Note: the PDK is modified. The flow below ran on ASAP7 with modified .lib files, in which the cells' delays, pin capacitances and power were randomly rescaled. The results are therefore not those of the original ASAP7. The other PDK files (.lef, .gds, wire RC) are unchanged.

$ cat src/rtl/regfile_wb_scheduler.sv
// Register file write-port arbiter (ALU/LSU round-robin) with a
// per-register busy scoreboard that gates instruction issue.
module regfile_wb_scheduler #(
   parameter int RegWidth = 32,
   parameter int RegDepth = 32,
   localparam int AW = $clog2(RegDepth)
) (
   input  logic                clk_i,
   input  logic                rst_ni,
   input  logic                flush_i,
   input  logic                iss_valid_i,
   output logic                iss_ready_o,
   input  logic [AW-1:0]       iss_rs1_addr_i,
   input  logic [AW-1:0]       iss_rs2_addr_i,
   input  logic [AW-1:0]       iss_rd_addr_i,
   input  logic                iss_rd_en_i,
   input  logic                alu_valid_i,
   output logic                alu_ready_o,
   input  logic [AW-1:0]       alu_addr_i,
   input  logic [RegWidth-1:0] alu_data_i,
   input  logic                lsu_valid_i,
   output logic                lsu_ready_o,
   input  logic [AW-1:0]       lsu_addr_i,
   input  logic [RegWidth-1:0] lsu_data_i,
   output logic                rd_wr_en_o,
   output logic [AW-1:0]       rd_addr_o,
   output logic [RegWidth-1:0] rd_data_o,
   output logic [RegDepth-1:0] busy_o
);

   logic [RegDepth-1:0] r_busy;
   logic [RegDepth-1:0] w_busy_nxt;
   logic                r_last_lsu;
   logic                w_gnt_alu;
   logic                w_gnt_lsu;
   logic                w_wb_fire;
   logic                w_iss_fire;
   logic                w_waw;
   logic [AW-1:0]       w_wb_addr;
   logic [RegWidth-1:0] w_wb_data;

   // Grants are forced low while reset is asserted so nothing can fire.
   always_comb begin
      w_gnt_alu = 1'b0;
      w_gnt_lsu = 1'b0;
      if (rst_ni) begin
         if (alu_valid_i && lsu_valid_i) begin
            w_gnt_alu = r_last_lsu;
            w_gnt_lsu = !r_last_lsu;
         end else begin
            w_gnt_alu = alu_valid_i;
            w_gnt_lsu = lsu_valid_i;
         end
      end
   end

   always_comb begin
      w_wb_addr = '0;
      w_wb_data = '0;
      if (w_gnt_alu) begin
         w_wb_addr = alu_addr_i;
         w_wb_data = alu_data_i;
      end else if (w_gnt_lsu) begin
         w_wb_addr = lsu_addr_i;
         w_wb_data = lsu_data_i;
      end
   end

   assign w_wb_fire = w_gnt_alu | w_gnt_lsu;
   assign w_waw     = iss_rd_en_i & r_busy[iss_rd_addr_i];

   assign iss_ready_o = rst_ni & !flush_i
                      & !r_busy[iss_rs1_addr_i]
                      & !r_busy[iss_rs2_addr_i]
                      & !w_waw;

   assign w_iss_fire = iss_valid_i & iss_ready_o;

   // Clear before set so a same-edge issue to the register keeps it busy.
   always_comb begin
      w_busy_nxt = r_busy;
      if (flush_i) begin
         w_busy_nxt = '0;
      end else begin
         if (w_wb_fire) begin
            w_busy_nxt[w_wb_addr] = 1'b0;
         end
         if (w_iss_fire && iss_rd_en_i) begin
            w_busy_nxt[iss_rd_addr_i] = 1'b1;
         end
      end
      w_busy_nxt[0] = 1'b0;
   end

   always_ff @(posedge clk_i or negedge rst_ni) begin
      if (!rst_ni) begin
         r_busy     <= '0;
         r_last_lsu <= 1'b1;
      end else begin
         r_busy <= w_busy_nxt;
         if (w_wb_fire) begin
            r_last_lsu <= w_gnt_lsu;
         end
      end
   end

   assign alu_ready_o = w_gnt_alu;
   assign lsu_ready_o = w_gnt_lsu;
   assign rd_wr_en_o  = w_wb_fire;
   assign rd_addr_o   = w_wb_addr;
   assign rd_data_o   = w_wb_data;
   assign busy_o      = r_busy;

endmodule

$ cat config.mk
export PLATFORM = asap7
export DESIGN_NAME = regfile_wb_scheduler
export DESIGN_NICKNAME = d
export VERILOG_FILES = /design/src/rtl/regfile_wb_scheduler.sv
export SDC_FILE = /design/constraint.sdc
export NUM_CORES = 1
export LEC_CHECK = 0
export BUFFER_PORTS_ARGS = -buffer_cell BUFx4_ASAP7_75t_R
export CAP_MARGIN = 20
export CORE_ASPECT_RATIO = 1.5
export CORE_MARGIN = 1
export CORE_UTILIZATION = 51
export CORNER = TC
export CTS_CLUSTER_DIAMETER = 40
export DETAILED_ROUTE_END_ITERATION = 10
export HOLD_SLACK_MARGIN = 6.0
export PLACE_DENSITY_LB_ADDON = 0.05
export SYNTH_ARGS = -nofsm -noshare
export SYNTH_HDL_FRONTEND = slang
export SYNTH_SLANG_ARGS = --single-unit
export TC_NLDM_LIB_FILES = /design/modified/asap7sc7p5t_AO_RVT_TT_nldm_211120.lib /design/modified/asap7sc7p5t_INVBUF_RVT_TT_nldm_220122.lib /design/modified/asap7sc7p5t_OA_RVT_TT_nldm_211120.lib /design/modified/asap7sc7p5t_SIMPLE_RVT_TT_nldm_211120.lib /design/modified/asap7sc7p5t_SEQ_RVT_TT_nldm_220123.lib
$ cat constraint.sdc
# times in ps, capacitances in fF
create_clock -name clk_i -period 396 [get_ports clk_i]
set_clock_uncertainty 10 [all_clocks]
set_input_delay 0 -clock clk_i [delete_from_list [all_inputs] [get_ports clk_i]]
set_output_delay 0 -clock clk_i [all_outputs]
set_load 0.5 [all_outputs]
$ cat asap7_excerpts/config.mk
# Some lines of asap7/config.mk
# A value set with ?= is a default, which the design's own settings replace.
export DONT_USE_CELLS          = *x1p*_ASAP7* *xp*_ASAP7*
export DONT_USE_CELLS          += SDF* ICG*
export IO_PLACER_H             ?= M4
export IO_PLACER_V             ?= M5
export PLACE_DENSITY ?= 0.60
export MIN_ROUTING_LAYER       ?= M2
export MIN_CLK_ROUTING_LAYER   ?= M4
export MAX_ROUTING_LAYER       ?= M7
$ cat asap7_excerpts/tech.lef
# Some lines of asap7/lef/asap7_tech_1x_201209.lef
LAYER M1
  TYPE ROUTING ;
  DIRECTION VERTICAL ;
  PITCH 0.036 ;
  WIDTH 0.018 ;
END M1
LAYER M2
  TYPE ROUTING ;
  DIRECTION HORIZONTAL ;
  WIDTH 0.018 ;
  PITCH 0.045 0.036 ;
END M2
LAYER M3
  TYPE ROUTING ;
  DIRECTION VERTICAL ;
  PITCH 0.036 ;
  WIDTH 0.018 ;
END M3
LAYER M4
  TYPE ROUTING ;
  DIRECTION HORIZONTAL ;
  PITCH 0.048 ;
  WIDTH 0.024 ;
END M4
LAYER M5
  TYPE ROUTING ;
  DIRECTION VERTICAL ;
  PITCH 0.048 ;
  WIDTH 0.024 ;
END M5
LAYER M6
  TYPE ROUTING ;
  DIRECTION HORIZONTAL ;
  PITCH 0.064 ;
  WIDTH 0.032 ;
END M6
LAYER M7
  TYPE ROUTING ;
  DIRECTION VERTICAL ;
  PITCH 0.064 ;
  WIDTH 0.032 ;
  TYPE ROUTING ;
  DIRECTION VERTICAL ;
END M7
# Some lines of asap7/lef/asap7sc7p5t_28_R_1x_220121a.lef
SITE asap7sc7p5t
  CLASS CORE ;
  SIZE 0.054 BY 0.270 ;
END asap7sc7p5t
$ cat asap7_excerpts/setRC.tcl
# Some lines of asap7/setRC.tcl
# Resistance in kohm and capacitance in fF, per um of wire. Final timing uses extracted values instead.
set_layer_rc -layer M2 -resistance 4.62311E-02 -capacitance 1.84542E-01
set_layer_rc -layer M3 -resistance 3.63251E-02 -capacitance 1.53955E-01
set_layer_rc -layer M4 -resistance 2.03083E-02 -capacitance 1.89434E-01
set_layer_rc -layer M5 -resistance 1.93005E-02 -capacitance 1.71593E-01
set_layer_rc -layer M6 -resistance 1.18619E-02 -capacitance 1.76146E-01
set_layer_rc -layer M7 -resistance 1.25311E-02 -capacitance 1.47030E-01
set_wire_rc -signal -resistance 3.23151E-02 -capacitance 1.73323E-01
set_wire_rc -clock -resistance 5.13971E-02 -capacitance 1.44549E-01
$ cat asap7_excerpts/modified/cells.lib
/* modified .lib: these are not the original PDK's values */
/* An excerpt, not the whole library; the values are the modified ones that the flow read. Cells:
   for some kinds of gate, the type with the most total area after synthesis. It also covers part of
   the worst setup path after synthesis. Delay tables are given for some arcs of that path, cut to
   the rows and columns near its slews and loads. Of an arc's conditions, only those that set its
   delay on the path are kept. The other tables are samples, cut to their first index points. Units
   and nominal conditions, the same in each file, are given once. Other cells, attributes and tables
   are omitted. */
/* /design/modified/asap7sc7p5t_AO_RVT_TT_nldm_211120.lib (modified) */
library (asap7sc7p5t_AO_RVT_TT_nldm_211120) {
  delay_model : table_lookup;
  capacitive_load_unit (1,ff);
  leakage_power_unit : "1pW";
  time_unit : "1ps";
  voltage_unit : "1V";
  input_threshold_pct_fall : 50;
  input_threshold_pct_rise : 50;
  nom_voltage : 0.7;
  output_threshold_pct_fall : 50;
  output_threshold_pct_rise : 50;
  slew_lower_threshold_pct_fall : 10;
  slew_lower_threshold_pct_rise : 10;
  slew_upper_threshold_pct_fall : 90;
  slew_upper_threshold_pct_rise : 90;
  lu_table_template (delay_template_7x7_x1) {
    variable_1 : input_net_transition;
    variable_2 : total_output_net_capacitance;
  }
  power_lut_template (power_template_7x7_x1) {
    variable_1 : input_transition_time;
    variable_2 : total_output_net_capacitance;
  }
  cell (AO22x1_ASAP7_75t_R) {
    area : 0.13122;
    leakage_power () {
      value : 99.8042;
    }
    pin (Y) {
      direction : output;
      function : "(A1 * A2) + (B1 * B2)";
      internal_power () {
        related_pin : "B2";
        when : "(!A1 * !A2 * B1)";
        rise_power (power_template_7x7_x1) {
          index_1 ("5, 10, 20");
          index_2 ("0.72, 1.44");
          values ( \
            "0.107899, 0.112321", \
            "0.104957, 0.108928", \
            "0.0999842, 0.102598" \
          );
        }
      }
    }
    pin (A1) {
      direction : input;
      capacitance : 0.321026;
      rise_capacitance : 0.321026;
      fall_capacitance : 0.320553;
    }
    pin (A2) {
      direction : input;
      capacitance : 0.351375;
      rise_capacitance : 0.347663;
      fall_capacitance : 0.351375;
    }
    pin (B1) {
      direction : input;
      capacitance : 0.341362;
      rise_capacitance : 0.341362;
      fall_capacitance : 0.336767;
    }
    pin (B2) {
      direction : input;
      capacitance : 0.36416;
      rise_capacitance : 0.36416;
      fall_capacitance : 0.363986;
    }
  }
  cell (AO33x2_ASAP7_75t_R) {
    area : 0.1458;
    pin (Y) {
      direction : output;
      function : "(A1 * A2 * A3) + (B1 * B2 * B3)";
      timing () {
        related_pin : "A2";
        timing_sense : positive_unate;
        timing_type : combinational;
        when : "(A1 * A3 * B1 * B2 * !B3)";
        cell_fall (delay_template_7x7_x1) {
          index_1 ("5, 10, 20");
          index_2 ("1.44, 2.88");
          values ( \
            "32.3666, 35.7781", \
            "33.5453, 36.9635", \
            "35.6905, 39.0947" \
          );
        }
      }
    }
    pin (A1) {
      direction : input;
      capacitance : 0.423711;
      rise_capacitance : 0.419516;
      fall_capacitance : 0.423711;
    }
    pin (A2) {
      direction : input;
      capacitance : 0.368911;
      rise_capacitance : 0.368911;
      fall_capacitance : 0.366385;
    }
    pin (A3) {
      direction : input;
      capacitance : 0.397462;
      rise_capacitance : 0.397462;
      fall_capacitance : 0.394516;
    }
    pin (B1) {
      direction : input;
      capacitance : 0.451884;
      rise_capacitance : 0.451566;
      fall_capacitance : 0.451884;
    }
    pin (B2) {
      direction : input;
      capacitance : 0.402384;
      rise_capacitance : 0.402384;
      fall_capacitance : 0.396292;
    }
    pin (B3) {
      direction : input;
      capacitance : 0.420569;
      rise_capacitance : 0.420569;
      fall_capacitance : 0.413891;
    }
  }
}
/* /design/modified/asap7sc7p5t_INVBUF_RVT_TT_nldm_220122.lib (modified) */
library (asap7sc7p5t_INVBUF_RVT_TT_nldm_211120) {
  lu_table_template (delay_template_7x7_x1) {
    variable_1 : input_net_transition;
    variable_2 : total_output_net_capacitance;
  }
  cell (BUFx2_ASAP7_75t_R) {
    area : 0.0729;
    leakage_power () {
      value : 169.168;
    }
    pin (Y) {
      direction : output;
      function : "A";
    }
    pin (A) {
      direction : input;
      capacitance : 0.544965;
      rise_capacitance : 0.544965;
      fall_capacitance : 0.544915;
    }
  }
  cell (BUFx3_ASAP7_75t_R) {
    area : 0.08748;
    pin (Y) {
      direction : output;
      function : "A";
      timing () {
        related_pin : "A";
        timing_sense : positive_unate;
        timing_type : combinational;
        cell_fall (delay_template_7x7_x1) {
          index_1 ("5, 10, 20, 40");
          index_2 ("2.88, 5.76");
          values ( \
            "16.0367, 19.2316", \
            "17.4814, 20.6751", \
            "20.6009, 23.7769", \
            "25.974, 29.2552" \
          );
        }
      }
    }
    pin (A) {
      direction : input;
      capacitance : 0.642182;
      rise_capacitance : 0.642182;
      fall_capacitance : 0.642157;
    }
  }
  cell (INVx1_ASAP7_75t_R) {
    area : 0.04374;
    leakage_power () {
      value : 83.3888;
    }
    pin (Y) {
      direction : output;
      function : "!A";
      timing () {
        related_pin : "A";
        timing_sense : negative_unate;
        timing_type : combinational;
        cell_rise (delay_template_7x7_x1) {
          index_1 ("5, 10, 20");
          index_2 ("0.72, 1.44, 2.88");
          values ( \
            "7.04529, 10.0381, 15.887", \
            "8.87335, 11.8482, 17.6592", \
            "11.8251, 15.574, 21.5879" \
          );
        }
      }
    }
    pin (A) {
      direction : input;
      capacitance : 0.613729;
      rise_capacitance : 0.613729;
      fall_capacitance : 0.613451;
    }
  }
}
/* /design/modified/asap7sc7p5t_OA_RVT_TT_nldm_211120.lib (modified) */
library (asap7sc7p5t_OA_RVT_TT_nldm_211120) {
  lu_table_template (delay_template_7x7_x1) {
    variable_1 : input_net_transition;
    variable_2 : total_output_net_capacitance;
  }
  cell (OA211x2_ASAP7_75t_R) {
    area : 0.11664;
    leakage_power () {
      value : 161.615;
    }
    pin (Y) {
      direction : output;
      function : "(A1 * B * C) + (A2 * B * C)";
    }
    pin (A1) {
      direction : input;
      capacitance : 0.37095;
      rise_capacitance : 0.367173;
      fall_capacitance : 0.37095;
    }
    pin (A2) {
      direction : input;
      capacitance : 0.39285;
      rise_capacitance : 0.392655;
      fall_capacitance : 0.39285;
    }
    pin (B) {
      direction : input;
      capacitance : 0.299297;
      rise_capacitance : 0.299297;
      fall_capacitance : 0.294537;
    }
    pin (C) {
      direction : input;
      capacitance : 0.307385;
      rise_capacitance : 0.307385;
      fall_capacitance : 0.300851;
    }
  }
  cell (OAI22x1_ASAP7_75t_R) {
    area : 0.1458;
    pin (Y) {
      direction : output;
      function : "(!A1 * !A2) + (!B1 * !B2)";
      timing () {
        related_pin : "B1";
        timing_sense : negative_unate;
        timing_type : combinational;
        when : "(A1 * A2 * !B2)";
        cell_rise (delay_template_7x7_x1) {
          index_1 ("5, 10, 20");
          index_2 ("0.72, 1.44, 2.88");
          values ( \
            "11.4294, 14.0972, 19.3845", \
            "12.6877, 15.3625, 20.6774", \
            "15.1073, 17.8439, 23.189" \
          );
        }
      }
    }
    pin (A1) {
      direction : input;
      capacitance : 0.813405;
      rise_capacitance : 0.801207;
      fall_capacitance : 0.813405;
    }
    pin (A2) {
      direction : input;
      capacitance : 0.918232;
      rise_capacitance : 0.918232;
      fall_capacitance : 0.91678;
    }
    pin (B1) {
      direction : input;
      capacitance : 0.743848;
      rise_capacitance : 0.742572;
      fall_capacitance : 0.743848;
    }
    pin (B2) {
      direction : input;
      capacitance : 0.85256;
      rise_capacitance : 0.85256;
      fall_capacitance : 0.840788;
    }
  }
}
/* /design/modified/asap7sc7p5t_SIMPLE_RVT_TT_nldm_211120.lib (modified) */
library (asap7sc7p5t_SIMPLE_RVT_TT_nldm_211120) {
  lu_table_template (delay_template_7x7_x1) {
    variable_1 : input_net_transition;
    variable_2 : total_output_net_capacitance;
  }
  power_lut_template (power_template_7x7_x1) {
    variable_1 : input_transition_time;
    variable_2 : total_output_net_capacitance;
  }
  cell (AND2x2_ASAP7_75t_R) {
    area : 0.08748;
    leakage_power () {
      value : 143.795;
    }
    pin (Y) {
      direction : output;
      function : "(A * B)";
      timing () {
        related_pin : "A";
        timing_sense : positive_unate;
        timing_type : combinational;
        cell_rise (delay_template_7x7_x1) {
          index_1 ("5, 10");
          index_2 ("1.44, 2.88");
          values ( \
            "18.0519, 21.3806", \
            "19.1771, 22.4958" \
          );
        }
      }
    }
    pin (A) {
      direction : input;
      capacitance : 0.497826;
      rise_capacitance : 0.497826;
      fall_capacitance : 0.484206;
    }
    pin (B) {
      direction : input;
      capacitance : 0.542112;
      rise_capacitance : 0.541806;
      fall_capacitance : 0.542112;
    }
  }
  cell (NAND2x1_ASAP7_75t_R) {
    area : 0.08748;
    leakage_power () {
      value : 181.559;
    }
    pin (Y) {
      direction : output;
      function : "(!A) + (!B)";
      timing () {
        related_pin : "B";
        timing_sense : negative_unate;
        timing_type : combinational;
        cell_fall (delay_template_7x7_x1) {
          index_1 ("40, 80");
          index_2 ("0.72, 1.44");
          values ( \
            "10.9681, 14.3643", \
            "13.5839, 18.1797" \
          );
        }
      }
      internal_power () {
        related_pin : "B";
        rise_power (power_template_7x7_x1) {
          index_1 ("5, 10");
          index_2 ("0.72, 1.44, 2.88");
          values ( \
            "0.205529, 0.213704, 0.220326", \
            "0.197443, 0.203849, 0.211258" \
          );
        }
      }
    }
    pin (A) {
      direction : input;
      capacitance : 0.901067;
      rise_capacitance : 0.901067;
      fall_capacitance : 0.868114;
    }
    pin (B) {
      direction : input;
      capacitance : 0.901201;
      rise_capacitance : 0.899847;
      fall_capacitance : 0.901201;
    }
  }
  cell (NOR2x1_ASAP7_75t_R) {
    area : 0.08748;
    leakage_power () {
      value : 100.117;
    }
    pin (Y) {
      direction : output;
      function : "(!A * !B)";
      timing () {
        related_pin : "A";
        timing_sense : negative_unate;
        timing_type : combinational;
        cell_rise (delay_template_7x7_x1) {
          index_1 ("5, 10, 20");
          index_2 ("0.72, 1.44");
          values ( \
            "6.2674, 8.16202", \
            "7.28277, 9.19235", \
            "8.89489, 11.0198" \
          );
        }
      }
    }
    pin (A) {
      direction : input;
      capacitance : 0.831129;
      rise_capacitance : 0.799907;
      fall_capacitance : 0.831129;
    }
    pin (B) {
      direction : input;
      capacitance : 0.844259;
      rise_capacitance : 0.844259;
      fall_capacitance : 0.842209;
    }
  }
  cell (OR3x1_ASAP7_75t_R) {
    area : 0.08748;
    leakage_power () {
      value : 155.095;
    }
    pin (Y) {
      direction : output;
      function : "(A) + (B) + (C)";
      timing () {
        related_pin : "C";
        timing_sense : positive_unate;
        timing_type : combinational;
        cell_fall (delay_template_7x7_x1) {
          index_1 ("10, 20");
          index_2 ("1.44, 2.88, 5.76");
          values ( \
            "30.7106, 36.3037, 45.9505", \
            "32.669, 38.2391, 47.9173" \
          );
        }
      }
    }
    pin (A) {
      direction : input;
      capacitance : 0.449547;
      rise_capacitance : 0.449547;
      fall_capacitance : 0.447953;
    }
    pin (B) {
      direction : input;
      capacitance : 0.420327;
      rise_capacitance : 0.411725;
      fall_capacitance : 0.420327;
    }
    pin (C) {
      direction : input;
      capacitance : 0.420544;
      rise_capacitance : 0.411139;
      fall_capacitance : 0.420544;
    }
  }
  cell (OR5x1_ASAP7_75t_R) {
    area : 0.11664;
    pin (Y) {
      direction : output;
      function : "(A) + (B) + (C) + (D) + (E)";
      timing () {
        related_pin : "E";
        timing_sense : positive_unate;
        timing_type : combinational;
        cell_fall (delay_template_7x7_x1) {
          index_1 ("5, 10, 20");
          index_2 ("0.72, 1.44, 2.88");
          values ( \
            "42.7025, 46.9867, 53.796", \
            "43.7383, 47.9879, 54.8367", \
            "45.5099, 49.7644, 56.6076" \
          );
        }
      }
    }
    pin (A) {
      direction : input;
      capacitance : 0.392662;
      rise_capacitance : 0.392662;
      fall_capacitance : 0.391626;
    }
    pin (B) {
      direction : input;
      capacitance : 0.356947;
      rise_capacitance : 0.348199;
      fall_capacitance : 0.356947;
    }
    pin (C) {
      direction : input;
      capacitance : 0.355685;
      rise_capacitance : 0.346685;
      fall_capacitance : 0.355685;
    }
    pin (D) {
      direction : input;
      capacitance : 0.356163;
      rise_capacitance : 0.347351;
      fall_capacitance : 0.356163;
    }
    pin (E) {
      direction : input;
      capacitance : 0.384517;
      rise_capacitance : 0.375067;
      fall_capacitance : 0.384517;
    }
  }
  cell (TIEHIx1_ASAP7_75t_R) {
    area : 0.04374;
    leakage_power () {
      value : 1.28018;
    }
    pin (H) {
      direction : output;
      function : "1";
    }
  }
}
/* /design/modified/asap7sc7p5t_SEQ_RVT_TT_nldm_220123.lib (modified) */
library (asap7sc7p5t_SEQ_RVT_TT_nldm_220123) {
  lu_table_template (delay_template_7x7) {
    variable_1 : input_net_transition;
    variable_2 : total_output_net_capacitance;
  }
  power_lut_template (passive_power_template_7x1) {
    variable_1 : input_transition_time;
  }
  cell (DFFASRHQNx1_ASAP7_75t_R) {
    area : 0.37908;
    leakage_power () {
      value : 455.917;
    }
    pin (QN) {
      direction : output;
      function : "IQN";
      timing () {
        related_pin : "CLK";
        timing_sense : non_unate;
        timing_type : rising_edge;
        cell_rise (delay_template_7x7) {
          index_1 ("5, 10");
          index_2 ("1.44, 2.88, 5.76");
          values ( \
            "49.6959, 57.2014, 69.6157", \
            "51.2121, 58.7228, 71.1378" \
          );
        }
      }
    }
    pin (CLK) {
      direction : input;
      capacitance : 0.476786;
      rise_capacitance : 0.476786;
      fall_capacitance : 0.474929;
      internal_power () {
        when : "(!D * !RESETN * !SETN * !QN)";
        rise_power (passive_power_template_7x1) {
          index_1 ("5, 10");
          values ( \
            "0.368479, 0.364469" \
          );
        }
      }
    }
    pin (D) {
      direction : input;
      capacitance : 0.578529;
      rise_capacitance : 0.578529;
      fall_capacitance : 0.575518;
    }
    pin (RESETN) {
      direction : input;
      capacitance : 0.761984;
      rise_capacitance : 0.761984;
      fall_capacitance : 0.759444;
    }
    pin (SETN) {
      direction : input;
      capacitance : 1.11183;
      rise_capacitance : 1.10956;
      fall_capacitance : 1.11183;
    }
    ff (IQN,IQNN) {
      clear : "!SETN";
      clocked_on : "CLK";
      next_state : "!D";
      preset : "!RESETN";
    }
  }
}
# results with the modified .lib
Word level (Yosys, flattened, before mapping). Index checks and enable logic that the tools add are counted.

Order comparisons: 6. Mux-type cells: 22. Bitwise gates (word level): 10. Reductions and logical operators: 9.

Operators by type and width (count): $mux 32 (6); $and 32x32->32 (1); $not 32->32 (1); $or 32x32->32 (1); $lt 5x6->1 const B (4); $bmux 1 s5 (3); $demux 1 s5 (2); $ge 5x1->1 const B (2); $mux 5 (2); $mux 1 (9); $and 1x1->1 (6); $logic_not 1->1 (5); $logic_and 1x1->1 (4); $or 1x1->1 (1).

Flip-flop bits (word level): 32. Word-level logic and storage cells: 49.

Depth between registers and ports, before layout.
Depth in word-level cells: 16. Gate-level depth with buffers: 11. Mapped depth without buffers: 7.

Worst setup path before layout. No wires, ideal clock.

Kind: register to register. Start point: reg r_busy[14], in the netlist busy_o[14]. End point: reg r_busy[28], in the netlist busy_o[28]. Library setup time: 24.1 ps. Arrival time: 289.0 ps. Data required time: 361.9 ps. Path slack: 72.9 ps. Stages on the path, launching flop included: 9. Path buffers: 1. Period minus slack after synthesis: 323.1 ps. Path through: DFFASRHQNx1 -> NAND2x1 -> OA211x2 -> OR3x1 -> AO33x2 -> OR5x1 -> OR5x1 -> BUFx3 -> OAI22x1.

Cells in the longest elaborated chain, start to end: 10. Elaborated cells between the ends (all ways): 17. Those cells by class: mux: 8; bitwise: 5; reduce/logical: 4.

RTL lines: start: declaration (RTL line 31) `logic [RegDepth-1:0] r_busy;`; start signal: assignment (RTL line 100) `r_busy <= w_busy_nxt;`; $bmux 1 s5 (RTL line 73) `& !r_busy[iss_rs1_addr_i]`; $mux 1 (not written as such) (RTL line 73); $logic_not 1->1 (RTL line 73); $and 1x1->1 (RTL line 73); $and 1x1->1 (RTL line 74) `& !r_busy[iss_rs2_addr_i]`; $and 1x1->1 * (RTL line 75) `& !w_waw;`; $and 1x1->1 * (RTL line 77) `assign w_iss_fire = iss_valid_i & iss_ready_o;`; $logic_and 1x1->1 * (RTL line 88) `if (w_iss_fire && iss_rd_en_i) begin`; $mux 32 * (RTL line 88); $mux 32 * (RTL line 82) `if (flush_i) begin`; net w_busy_nxt[28] (RTL line 32) `logic [RegDepth-1:0] w_busy_nxt;`.

The timed path passes the listed nets; every way through them passes the cells marked *. The select of a mux whose other input is x is not followed. A chain may end at the register's enable or synchronous reset.

Worst setup path in the final report.
Start point: reg r_busy[27], in the netlist busy_o[27]. End point: reg r_busy[9], in the netlist busy_o[9].

The elaborated chain is that of the path after synthesis.

Cells and area after synthesis, for the excerpt's cell types.
Instances and area: DFFASRHQNx1 (count 32, area of all instances 12.131 um^2); AO22x1 (count 35, area of all instances 4.593 um^2); NAND2x1 (count 44, area of all instances 3.849 um^2); OA211x2 (count 25, area of all instances 2.916 um^2); BUFx2 (count 39, area of all instances 2.843 um^2); INVx1 (count 52, area of all instances 2.274 um^2); AND2x2 (count 24, area of all instances 2.100 um^2); OAI22x1 (count 14, area of all instances 2.041 um^2); NOR2x1 (count 11, area of all instances 0.962 um^2); OR3x1 (count 10, area of all instances 0.875 um^2); OR5x1 (count 6, area of all instances 0.700 um^2); BUFx3 (count 6, area of all instances 0.525 um^2); AO33x2 (count 1, area of all instances 0.146 um^2); TIEHIx1 (count 1, area of all instances 0.044 um^2); types not in the excerpt (22) (count 150, area of all instances 17.000 um^2); total (count 450, area of all instances 52.998 um^2).

Cell delays on the worst setup path before layout. No wires, ideal clock.

Kind: register to register. Launch clock arrival: 0.0 ps.

Arc by arc: DFFASRHQNx1 (arc CLK to QN, edge in and out rise to rise, slew at the input 0.0 ps, load 4.29 fF, cell delay 61.8 ps, output arrival 61.8 ps); NAND2x1 (arc B to Y, edge in and out rise to fall, slew at the input 44.9 ps, load 0.29 fF, cell delay 9.2 ps, output arrival 70.9 ps); OA211x2 (arc B to Y, edge in and out fall to fall, slew at the input 10.7 ps, load 0.42 fF, cell delay 32.2 ps, output arrival 103.1 ps); OR3x1 (arc C to Y, edge in and out fall to fall, slew at the input 11.4 ps, load 2.02 fF, cell delay 33.2 ps, output arrival 136.4 ps); AO33x2 (arc A2 to Y, edge in and out fall to fall, slew at the input 19.4 ps, load 0.38 fF, cell delay 33.1 ps, output arrival 169.4 ps); OR5x1 (arc E to Y, edge in and out fall to fall, slew at the input 9.7 ps, load 0.71 fF, cell delay 43.6 ps, output arrival 213.0 ps); OR5x1 (arc C to Y, edge in and out fall to fall, slew at the input 15.1 ps, load 0.64 fF, cell delay 42.0 ps, output arrival 255.0 ps); BUFx3 (arc A to Y, edge in and out fall to fall, slew at the input 14.7 ps, load 4.81 fF, cell delay 21.1 ps, output arrival 276.1 ps); OAI22x1 (arc B1 to Y, edge in and out fall to rise, slew at the input 13.2 ps, load 0.58 fF, cell delay 12.9 ps, output arrival 289.0 ps).

Arrival time: 289.0 ps. Data required time: 361.9 ps. Path slack: 72.9 ps.

# results with the modified .lib
==> reports/results.tsv <==
metric	value	unit
status	finished clean	
netlist_top_cells_area	DFFASRHQNx1, AO22x1, NAND2x1	
diodes	0	
grt_max_degree	39	
root_buffer	BUFx4	
first_pass_iters	4	
rsz0062_at_grt	no	
worstPathCellList	NAND2x1, OA211x2, OR3x1, AO33x2, OR5x1, OR5x1, OAI22x1, BUFx2	
critPathArrivalTime	382	ps
finalHoldViolCount	0	
p_total	302	uW
final_cell_mix	BUFx4, INVx1, NAND2x1	
drv_cap	0	
synth_cell_types	36	
slew_headroom	0.612	
first_global_vias	5006	
cp_slowest_cell	DFFASRHQNx1	
fmax	2790	MHz
clock_sinks	32	
ys_seq_elements	32	
drc_errors	0	
die_height	14.5	um
holdCritPathClass	input pin to asynchronous set/reset pin	
grt-ovfl-total	0	
cpMostUsedCell	OR5x1	
post_route_cells_drive_above_1_share	0.443	
clock_latency	48	ps
crit_type	flop to flop	
tightest_slew	124	ps
area_delta_synth_final	38.1	%
die-area	150	sq um
postCtsSetupBuffers	0	
async_flop_share	1.00	
final_common_cell	BUFx4	
vias	5484	
start_kind	flop	
period_needed	359	ps
critical-path-top-delay-family	simple AND/OR/NAND/NOR gates	
critical_path_buf_inv_count	1	
wl_per_cell	2.48	um
io_pins	169	
ys.flop_type	DFFASRHQNx1	
netlist.area_leader.share	0.229	
synth_top_area_cell	DFFASRHQNx1	
grtUsageTotal	0.145	
leakage	77.1	nW
synth_cells	450	
peakVddDrop	0.00193	V
fin_crit_sh	0.906	
p_per_area	4120	mW/mm^2
use_m2	0.277	
critPathMaxStageDelay	71	ps
fin_tns_setup	0	ps
ys_warn_count	1	
numPortBuffers	167	
die_w	10.3	um
rows	45	
place.gp.congestion	0.612	
via_per_inst	7.52	
critPathCaptureType	flop	
grt_use_m3	0.307	
reg2reg_slack	37	ps
initial_utilization	0.528	
tritoncts	built	
busiest_layer	M3	
hpwl	1.43	mm
seq_area_frac_synth	0.229	
worst_setup_hold_path_clk_slew	19	ps
drt_first_iter_violations	136	
cts_buffers	5	
core-area	100	sq um
syn_avg_cell_area	0.118	sq um
path_max_fanout	6	
grt_pass1_wl	2.71	mm
clock_path_buffers	2	
setup_viol	0	
ant_nets	0	
nets	734	
finalWirelength	1.81	mm
h-tree-depth	2	
synthesis.area	53.0	sq um
required	419	ps
final_util	0.729	
grtUsagem4	0.0493	
drv_slew	0	
[cells by family (layout without fill, tap and decap cells)]
family,Yosys count,in the layout,synth area share
compound gates,170,170,0.391
simple gates,144,144,0.258
buf+inv,102,260,0.120
flops,32,32,0.229
other cells,2,33,0.00165
[report_power, final]
part / switching, mW / total [mW] / internal [mW]
logic: 0.0532 / 0.139 / 0.0859
registers: 0.000896 / 0.0741 / 0.0732
clock network: 0.0349 / 0.0886 / 0.0537
[worst reg2reg max path, delay by kind of cell, from the launching register on]
family / cells / stage delay [ps]
AND/OR/NAND/NOR: 4 / 160
flip-flops: 1 / 71
AO/OA/AOI/OAI: 3 / 85
buffers and inverters: 1 / 19
[synth_stat cells, drive strengths merged (2+ instances only)]
master     instances
AOI211            11
NOR3               5
BUF               49
AND5               4
AO22              35
NAND2             44
OAI22             14
AOI22              4
INV               53
AND2              24
NOR2              11
AND3              23
OA21              16
OR2                7
AOI21             17
OR5                6
AO21              24
OA211             25
OR3               10
DFFASRHQN         32
AO32              19
OAI21              2
NAND3              2
OR4                7
[flip-flops by register name, indices dropped and copies added, names as in the netlist]
name / count
busy_o: 31
r_last_lsu: 1
[final timing paths]
check / from / endpoint / cells after the start
min: rst_ni / r_last_lsu$_DFFE_PN1P_ / 6
min in group clk_i: iss_valid_i / busy_o[19]$_DFF_PN0_ / 3
max: busy_o[27]$_DFF_PN0_ / busy_o[9]$_DFF_PN0_ / 8
max in group asynchronous: rst_ni / busy_o[17]$_DFF_PN0_ / 7
min reg2reg: busy_o[29]$_DFF_PN0_ / busy_o[29]$_DFF_PN0_ / 2
max reg2reg: busy_o[27]$_DFF_PN0_ / busy_o[9]$_DFF_PN0_ / 8
[per-layer routing]
| metal | wire (um) | vias to the layer above |
|---|---|---|
| M7 | 0 | - |
| M6 | 0 | 0 |
| M5 | 148 | 0 |
| M4 | 253 | 138 |
| M3 | 892 | 575 |
| M2 | 512 | 2792 |
| M1 | - | 1979 |
[area by class of cell]
| class | instances | area, sq um |
|---|---|---|
| clock buffers | 7 | 0.787 |
| clock inverters | 1 | 0.0729 |
| fillers | 567 | 27.2 |
| inverters | 53 | 2.33 |
| multi-input cells | 314 | 34.4 |
| flip-flops and latches | 32 | 12.1 |
| well taps | 90 | 2.62 |
| tie cells | 33 | 1.44 |
| repair buffers | 199 | 19.4 |
[timing repair]
action	in CTS	in global routing
endpoints found under the hold margin	60	0
resized for setup	0	0
hold buffers	30	0
setup endpoints to repair	0	0
[stage by stage]
stage	cell area (sq um)	cells	setup slack (ps)	hold slack (ps)
3_3_place_gp	70.2	691	55.9	25.7
3_5_place_dp	70.2	691	53.0	26.5
5_1_grt	73.2	729	30.7	8.18
6_report	73.2	729	37.1	7.46
4_1_cts	73.2	729	42.7	6.85
2_1_floorplan	54.4	481	72.9	-33.5
Power figures use the tool's default switching activity.
